### config.mk
export PLATFORM = ihp-sg13g2
export DESIGN_NAME = adrf_spi_responder
export DESIGN_NICKNAME = d
export VERILOG_FILES = /design/src/rtl/adrf_spi_pkg.sv /design/src/rtl/adrf_spi_regfile.sv /design/src/rtl/adrf_spi_responder.sv
export SDC_FILE = /design/constraint.sdc
export NUM_CORES = 2
export LEC_CHECK = 0
export ABC_AREA = 1
export BUFFER_PORTS_ARGS = -buffer_cell sg13g2_buf_2
export CAP_MARGIN = 40
export CORE_ASPECT_RATIO = 0.5
export CORE_UTILIZATION = 47
export CTS_CLUSTER_SIZE = 8
export DETAILED_ROUTE_END_ITERATION = 10
export GPL_TIMING_DRIVEN = 0
export PLACE_DENSITY = 0.67
export SLEW_MARGIN = 20
export SYNTH_ARGS = -nofsm -noshare
export SYNTH_HDL_FRONTEND = slang
export SYNTH_SLANG_ARGS = --single-unit
### constraint.sdc
create_clock -name GCLK -period 59.1 [get_ports GCLK]
set_input_delay 8.865 -clock GCLK [delete_from_list [all_inputs] [get_ports GCLK]]
set_output_delay 8.865 -clock GCLK [all_outputs]
set_load 0.01 [all_outputs]
### src/rtl/adrf_spi_pkg.sv
// adrf_spi_pkg: shared constants and FSM state type for the ADRF SPI responder.
// Frame layout (MSB first): [23:17] address, [16] R/W (1 = read), [15:0] data.
package adrf_spi_pkg;

  localparam int FRAME_W    = 24;
  localparam int ADDR_MSB   = 23;
  localparam int RW_BIT     = 16;
  localparam int DATA_MSB   = 15;
  localparam int HDR_BITS   = 8;
  localparam int CNT_W      = 5;
  localparam int ADDR_W_DEF = 7;
  localparam int DATA_W_DEF = 16;

  typedef enum logic [1:0] {
    IDLE,
    HDR,
    DATA,
    DONE
  } state_t;

endpackage

### src/rtl/adrf_spi_regfile.sv
// adrf_spi_regfile: mirror of the ADRF register space. One synchronous write
// port, a combinational side read port and, when ADRF_SPI_RESPONDER_READBACK_EN
// is defined, a second combinational read port feeding the readback shifter.
module adrf_spi_regfile
  import adrf_spi_pkg::*;
#(
  parameter int ADDR_W = ADDR_W_DEF,
  parameter int DATA_W = DATA_W_DEF
) (
  input  logic              GCLK,
  input  logic              reset,
`ifdef ADRF_SPI_RESPONDER_READBACK_EN
  input  logic [ADDR_W-1:0] rb_addr,
  output logic [DATA_W-1:0] rb_data,
`endif
  input  logic              we,
  input  logic [ADDR_W-1:0] waddr,
  input  logic [DATA_W-1:0] wdata,
  input  logic [ADDR_W-1:0] cfg_raddr,
  output logic [DATA_W-1:0] cfg_rdata
);

  localparam int DEPTH = 1 << ADDR_W;

  logic [DATA_W-1:0] mem [DEPTH];

  // Every entry clears on reset; completed write frames land here.
  always_ff @(posedge GCLK or posedge reset) begin
    if (reset) begin
      for (int i = 0; i < DEPTH; i++) mem[i] <= '0;
    end else if (we) begin
      mem[waddr] <= wdata;
    end
  end

  assign cfg_rdata = mem[cfg_raddr];

`ifdef ADRF_SPI_RESPONDER_READBACK_EN
  assign rb_data = mem[rb_addr];
`endif

endmodule

### src/rtl/adrf_spi_responder.sv
// adrf_spi_responder: receiving end of the 24-bit ADRF register-write stream.
// Decodes frames into a mirror register file, reports writes and aborts.
// Optional feature macro: ADRF_SPI_RESPONDER_READBACK_EN (serial readback on
// ADRF_SPI_SDO); when undefined ADRF_SPI_SDO is tied low.
module adrf_spi_responder
  import adrf_spi_pkg::*;
#(
  parameter int ADDR_W = ADDR_W_DEF,
  parameter int DATA_W = DATA_W_DEF
) (
  input  logic              GCLK,
  input  logic              reset,
  input  logic              ADRF_CS,
  input  logic              ADRF_SPI_IN,
  output logic              ADRF_SPI_SDO,
  output logic              WR_VALID,
  output logic [ADDR_W-1:0] WR_ADDR,
  output logic [DATA_W-1:0] WR_DATA,
  output logic              FRAME_ERR,
  output logic [7:0]        FRAME_COUNT,
  input  logic [ADDR_W-1:0] CFG_RADDR,
  output logic [DATA_W-1:0] CFG_RDATA
);

  localparam logic [CNT_W-1:0] CNT_HDR_LAST = CNT_W'(HDR_BITS - 1);
  localparam logic [CNT_W-1:0] CNT_LAST     = CNT_W'(FRAME_W - 1);
  localparam logic [CNT_W-1:0] CNT_MAX      = CNT_W'(FRAME_W);

  state_t             state, state_nxt;
  logic [CNT_W-1:0]   bit_cnt;
  logic [FRAME_W-1:0] shift_reg;
  logic               commit;

  logic               sampling;
  logic               abort;
  logic               last_bit;
  logic [ADDR_W-1:0]  frame_addr;
  logic               frame_rw;
  logic [DATA_W-1:0]  frame_data;
  logic               mirror_we;

  assign sampling   = !ADRF_CS && (state != DONE);
  assign abort      = ADRF_CS && ((state == HDR) || (state == DATA));
  assign last_bit   = !ADRF_CS && (state == DATA) && (bit_cnt == CNT_LAST);
  assign frame_addr = shift_reg[ADDR_MSB -: ADDR_W];
  assign frame_rw   = shift_reg[RW_BIT];
  assign frame_data = shift_reg[DATA_MSB -: DATA_W];
  assign mirror_we  = commit && !frame_rw;

  // State register.
  always_ff @(posedge GCLK or posedge reset) begin
    if (reset) state <= IDLE;
    else       state <= state_nxt;
  end

  // Frame sequencing: header bits, data bits, then hold until CS releases.
  always_comb begin
    state_nxt = state;
    case (state)
      IDLE: if (!ADRF_CS) state_nxt = HDR;
      HDR: begin
        if (ADRF_CS)                       state_nxt = IDLE;
        else if (bit_cnt == CNT_HDR_LAST)  state_nxt = DATA;
      end
      DATA: begin
        if (ADRF_CS)                       state_nxt = IDLE;
        else if (bit_cnt == CNT_LAST)      state_nxt = DONE;
      end
      DONE: if (ADRF_CS) state_nxt = IDLE;
      default: state_nxt = IDLE;
    endcase
  end

  // Bit counter and input shifter; bits after the 24th are not sampled.
  always_ff @(posedge GCLK or posedge reset) begin
    if (reset) begin
      bit_cnt   <= '0;
      shift_reg <= '0;
    end else begin
      if (abort || ((state == DONE) && ADRF_CS)) bit_cnt <= '0;
      else if (sampling && (bit_cnt != CNT_MAX))  bit_cnt <= bit_cnt + 1'b1;
      if (sampling) shift_reg <= {shift_reg[FRAME_W-2:0], ADRF_SPI_IN};
    end
  end

  // Frame completion one edge after the last bit, plus abort reporting.
  always_ff @(posedge GCLK or posedge reset) begin
    if (reset) begin
      commit      <= 1'b0;
      WR_VALID    <= 1'b0;
      FRAME_ERR   <= 1'b0;
      WR_ADDR     <= '0;
      WR_DATA     <= '0;
      FRAME_COUNT <= '0;
    end else begin
      commit    <= last_bit;
      WR_VALID  <= mirror_we;
      FRAME_ERR <= abort;
      if (commit) FRAME_COUNT <= FRAME_COUNT + 8'd1;
      if (mirror_we) begin
        WR_ADDR <= frame_addr;
        WR_DATA <= frame_data;
      end
    end
  end

`ifdef ADRF_SPI_RESPONDER_READBACK_EN
  localparam int LEFT_W = $clog2(DATA_W);

  logic [ADDR_W-1:0] rb_addr;
  logic [DATA_W-1:0] rb_data;
  logic [DATA_W-1:0] rb_shift;
  logic [LEFT_W-1:0] rb_left;
  logic              rb_load;

  // The address is complete in the low shifter bits when the R/W bit arrives.
  assign rb_addr = shift_reg[ADDR_W-1:0];
  assign rb_load = !ADRF_CS && (state == HDR) && (bit_cnt == CNT_HDR_LAST) && ADRF_SPI_IN;

  // Readback shifter: MSB on the R/W edge, then one bit per data edge.
  always_ff @(posedge GCLK or posedge reset) begin
    if (reset) begin
      ADRF_SPI_SDO <= 1'b0;
      rb_shift     <= '0;
      rb_left      <= '0;
    end else if (rb_load) begin
      ADRF_SPI_SDO <= rb_data[DATA_W-1];
      rb_shift     <= {rb_data[DATA_W-2:0], 1'b0};
      rb_left      <= LEFT_W'(DATA_W - 1);
    end else if (!ADRF_CS && (state == DATA) && (rb_left != '0)) begin
      ADRF_SPI_SDO <= rb_shift[DATA_W-1];
      rb_shift     <= {rb_shift[DATA_W-2:0], 1'b0};
      rb_left      <= rb_left - 1'b1;
    end else begin
      ADRF_SPI_SDO <= 1'b0;
      rb_left      <= '0;
    end
  end
`else
  assign ADRF_SPI_SDO = 1'b0;
`endif

  adrf_spi_regfile #(
    .ADDR_W(ADDR_W),
    .DATA_W(DATA_W)
  ) u_regfile (
    .GCLK     (GCLK),
    .reset    (reset),
`ifdef ADRF_SPI_RESPONDER_READBACK_EN
    .rb_addr  (rb_addr),
    .rb_data  (rb_data),
`endif
    .we       (mirror_we),
    .waddr    (frame_addr),
    .wdata    (frame_data),
    .cfg_raddr(CFG_RADDR),
    .cfg_rdata(CFG_RDATA)
  );

endmodule

---- Word level (Yosys, flattened, before mapping) ----
Cells that the tools add are included.
W data, S select, Z words.
word-level totals
  output and inout bits ................... 50
  register bits after elaboration ......... 2113
  bits of input ports ..................... 11
  word-level logic and storage cells ...... 185
operators by class
  reduce and logical (&&, ||, !) cells .... 15
  order comparisons ....................... 3
  equality and inequality tests ........... 11
  bitwise operators ....................... 2
  add/subtract/negate cells ............... 2
  multiplexer cells ....................... 15
operators by type and width
  cell                   number
  $bwmux W2048           1
  $bmux W16 S7           1
  $demux W16 S7          1
  $mux W16               3
  $ge A8 B8 Y1 const B   2
  $not A7 Y8             2
  $mux W2                6
  $mux W5                2
  $add A8 B1 Y8 const B  1
  $logic_and A1 B1 Y1    8
  $lt A8 B1 Y1 const B   1
  $pmux W2 S4            1
  $ne A2 B2 Y1 const B   3
  $ne A3 B2 Y1 const B   2
  $add A5 B1 Y5 const B  1
  $eq A5 B3 Y1 const B   1
  $eq A5 B5 Y1 const B   1
  $ne A5 B5 Y1 const B   1
  $eq A2 B2 Y1 const B   2
  $reduce_and A4 Y1      1
  $eq A2 B1 Y1 const B   1
  $logic_not A1 Y1       2
  $logic_not A2 Y1       1
  $logic_or A1 B1 Y1     2
  $reduce_bool A2 Y1     1

---- Depth between registers and ports, before layout ----
  depth in word-level cells ............... 6
  depth in mapped cells ................... 15

---- By module ----
From an unflattened synthesis, not the netlist that was laid out.
unflattened totals
  cell total of the unflattened synthesis .. 12341
  area total of the unflattened synthesis .. 197624.4 sq um
modules (own cells, without submodules)
  module              cells an instance  area an instance (sq um)  instances  seq. area each (sq um)
  adrf_spi_regfile    12077              192805.4                  1          100329.1
  adrf_spi_responder  264                4819.0                    1          3184.3

---- Worst setup path before layout ----
No wires, ideal clock.
  kind .................................... input to output
  start point ............................. input CFG_RADDR[2]
  end point ............................... output CFG_RDATA[5]
  data arrival time ....................... 9.780 ns
  required time ........................... 50.235 ns
  path buffers ............................ 6
  setup slack ............................. 40.455 ns
  cell stages on the path ................. 13
  cells stage by stage .................... buf_16 buf_16 buf_16 buf_16 buf_16 buf_16 o21ai_1 nand3_1 nand3_1 nand3_1 nand3_1 nand3_1 nand2_1
on the way
  longest elaborated chain between the ends .. 4
RTL lines
  element                                       RTL line                  RTL
  start: declaration                            adrf_spi_responder.sv:21  input logic [ADDR_W-1:0] CFG_RADDR,
  $not A7 Y8 (not written as such)              adrf_spi_regfile.sv:36    assign cfg_rdata = mem[cfg_raddr];
  $bmux W16 S7                                  adrf_spi_regfile.sv:36
  $mux W16 (not written as such) (2 in series)  adrf_spi_regfile.sv:36
  end: declaration                              adrf_spi_responder.sv:22  output logic [DATA_W-1:0] CFG_RDATA
No other way between the ends. The select of a mux whose other input is x is not followed.

---- Worst setup path in the final report ----
  start point ............................. input CFG_RADDR[0]
  end point ............................... output CFG_RDATA[9]
Same word-level chain as after synthesis.

==> key figures <==
Power and ir drop
  • Peak VDD IR: about 870 uV
  • P per Cell Area: about 17 mW/mm2
  • LEAKAGE: around 14,000 nW
  • PnR Total Power: 4.09 mW

Setup path
  • Worst stage delay on the critical path: ~0.48 ns
  • CP endpoint kind: output port
  • Crit path required time: about 50 ns
  • Path type of the worst setup path: in2out
  • WP buf/inv: 12
  • Most used cell, CP: nand3_1
  • CP Cell Sequence: buf_8 -> inv_4 -> buf_16 -> buf_1 -> buf_16 -> buf_1 -> buf_8 -> buf_1 -> buf_8 -> buf_1 -> buf_8 -> nand3_1 -> nand3_1 -> nand3_1 -> nand3_1 -> nand3_1 -> nand3_1 -> nand2_1 -> buf_2
  • Worst Path Arrival: ~13 ns
  • Startpoint class of the critical path: input pin
  • Family with the most delay on the worst path: buffers and inverters
  • Max FO, Critical Path: 8
  • CP max-delay cell: buf_1

Clocking
  • # H-tree levels: 6
  • # Post-CTS Setup Buffers: 0
  • Hold-fix buffers, CTS: 0
  • Worst skew pair latency: ~0.47 ns
  • CTS tree: done
  • Post-CTS Resized: 0
  • Clock Tree Root: buf_16
  • Clock Path Buffers: 4
  • Clk slew on worst S/H paths: approximately 0.020 ns
  • Sink Count: 2,113
  • Num CTS Buffers: around 340

Cells and area
  • Number of flip-flops in the largest register: roughly 2,000
  • Fraction of layout cells with a size suffix above 1: 0.123
  • Non-Filler Instances: roughly 14,000
  • Final #Nets: 14,300
  • Post-Route Utilization: 0.552
  • Final Cell Area: 0.236 mm2
  • Most frequent cells in the layout: 3,202 x nand2_1, 2,274 x o21ai_1, 2,113 x dfrbpq_1
  • Area delta synth->final: 16.5%
  • Most common cell after layout, fill and taps aside: nand2_1

Route
  • DR WL Metal3: roughly 450,000 um
  • Via/cell ratio: roughly 8.6
  • Metal4 WL: between 200,000 and 250,000 um
  • Metal2 WL: ~300,000 um
  • Via count: ~120k
  • Detail Route Antenna Nets: 0
  • Final wirelength: between 1,000,000 and 1,500,000 um
  • Average wire per standard cell: ~74 um
  • DRC: 0
  • DR pass1 iterations: 10
  • Initial drt markers: ~25,000

STA
  • Setup tns final: 0 ns
  • Final hold violation count: 0
  • Max-fanout violation count: 11
  • Highest Clock Rate: 45.4 MHz
  • Worst-case clock skew: around 0.033 ns
  • RSZ-0062 raised after global routing: false
  • Final worst-path cycle share: 0.373
  • Final Critical Period: roughly 22 ns
  • Slew headroom: 0.631
  • Final setup viols: 0
  • Final count of pins violating max slew: 0
  • Worst slew pin tran: a little over 0.9 ns

Synth
  • Synth top area share: 0.510
  • Syn nets: roughly 12,000
  • Mean Syn Cell Area: roughly 17 um2
  • Yosys reg bits: approximately 2,100
  • Main synth FF type: dfrbpq_1
  • Seq/Total Area, Yosys: 0.510
  • Area leader, netlist: dfrbpq_1
  • Synth area leaders: dfrbpq_1 51%, nand2_1 11%, o21ai_1 10%
  • Cell variety after synth: 29
  • Synth warnings: 1
  • Synth Instances: around 12,000
  • Synthesized area: ~0.20 mm2

Job
  • # Max-Cap Violations: 0

Die
  • Die ar.: just under 0.5 mm2
  • Tap cells: 0
  • Row cnt: between 100 and 150
  • Io pins: ~60
  • Die H: around 500 um
  • Initial Util: 0.474
  • Die Wd: 964 um
  • Core area: 0.428 mm2

Worst hold path
  • Min-Delay Path Class: reg2reg

Global routing
  • Metal3 Track Usage GR: 0.454
  • Global Route Usage Sum: 0.273
  • GRT busiest layer: Metal2
  • GRT overflow: 0
  • First-pass GRT wire length: 1,320,000 um
  • Largest net degree at the start of global routing: 9
  • Initial antenna violation count: 31
  • Vias in the first global route: about 110k
  • Metal4 GRT Util: 0.113
  • Metal2 Use GR: 0.454

Place
  • Placed cell count: about 14,000
  • Post-DP Area: 0.218 mm2
  • Placer's final routability congestion estimate: around 0.72
  • Port buffer count: around 50
  • HPWL Detailed: between 800,000 and 900,000 um

Outcome
  • Failing checks: max-fanout violations
  • Status: finished, violations left
## cell type report
type / count / area [um2]
inverters: 426 / 2360
clock buffers: 394 / 17900
multi-input cells: 8450 / 71300
repair buffers: 1646 / 15000
flip-flops and latches: 2113 / 104000
diodes: 85 / 463
plain buffers: 1274 / 25600
fillers: 22800 / 192000
tie cells: 1 / 7.26
clock inverters: 1 / 5.44
## cells in the mapped netlist, types with 10 or more instances
master,instances
nand3_1,1295
nor2b_1,10
nor2_1,317
inv_1,415
a21oi_1,339
buf_4,262
dfrbpq_1,2113
buf_1,244
buf_16,158
nand2_1,3202
buf_2,104
nand2b_1,641
buf_8,506
nor3_1,49
nand3b_1,215
nand2_2,88
o21ai_1,2274
## final timing paths
kind                                start                  end  slack (ns)  cells past startpoint
setup / recovery             CFG_RADDR[0]         CFG_RDATA[9]       37.08                     19
hold / removal             FRAME_COUNT[7]       FRAME_COUNT[7]        0.28                      1
setup reg to reg                   commit   u_regfile.mem[453]       56.18                     15
hold reg to reg            FRAME_COUNT[7]       FRAME_COUNT[7]        0.28                      1
max in group asynchronous           reset     u_regfile.mem[0]       48.04                      9
min in group asynchronous           reset  u_regfile.mem[1839]        9.34                      4
## report_power, final
part	internal (mW)	switching [mW]	total (mW)
logic	0.117	0.522	0.641
registers	1.95	0.00312	1.95
clock network	0.969	0.510	1.49
## cells by family (layout without fill, tap and decap cells)
logic type                count (synthesis)  in the layout  share of synthesized area
xor gates and xnor gates                  8              8                   0.000573
DFF                                    2113           2113                      0.510
muxes                                     2              2                   0.000179
and+or+nand+nor                        5825           5825                      0.234
AOI/OAI and AO/OA                      2615           2615                      0.117
other                                     1             86                  0.0000358
buffers and inverters                  1700           3741                      0.138
## metrics by stage
stage               worst slack [ns]  hold slack, ns
detailed placement             37.34           0.277
floorplan                      14.71           0.264
finish                         37.08           0.276
global placement               -3.29           0.270
global route                   37.33           0.294
CTS                            37.32           0.282
## routing by layer
metal,vias to the layer above,part of all wire
Metal5,-,0.11
Metal4,5423,0.19
Metal3,15900,0.42
Metal2,56800,0.28
Metal1,46100,-
(Power assumes the default switching activity.)
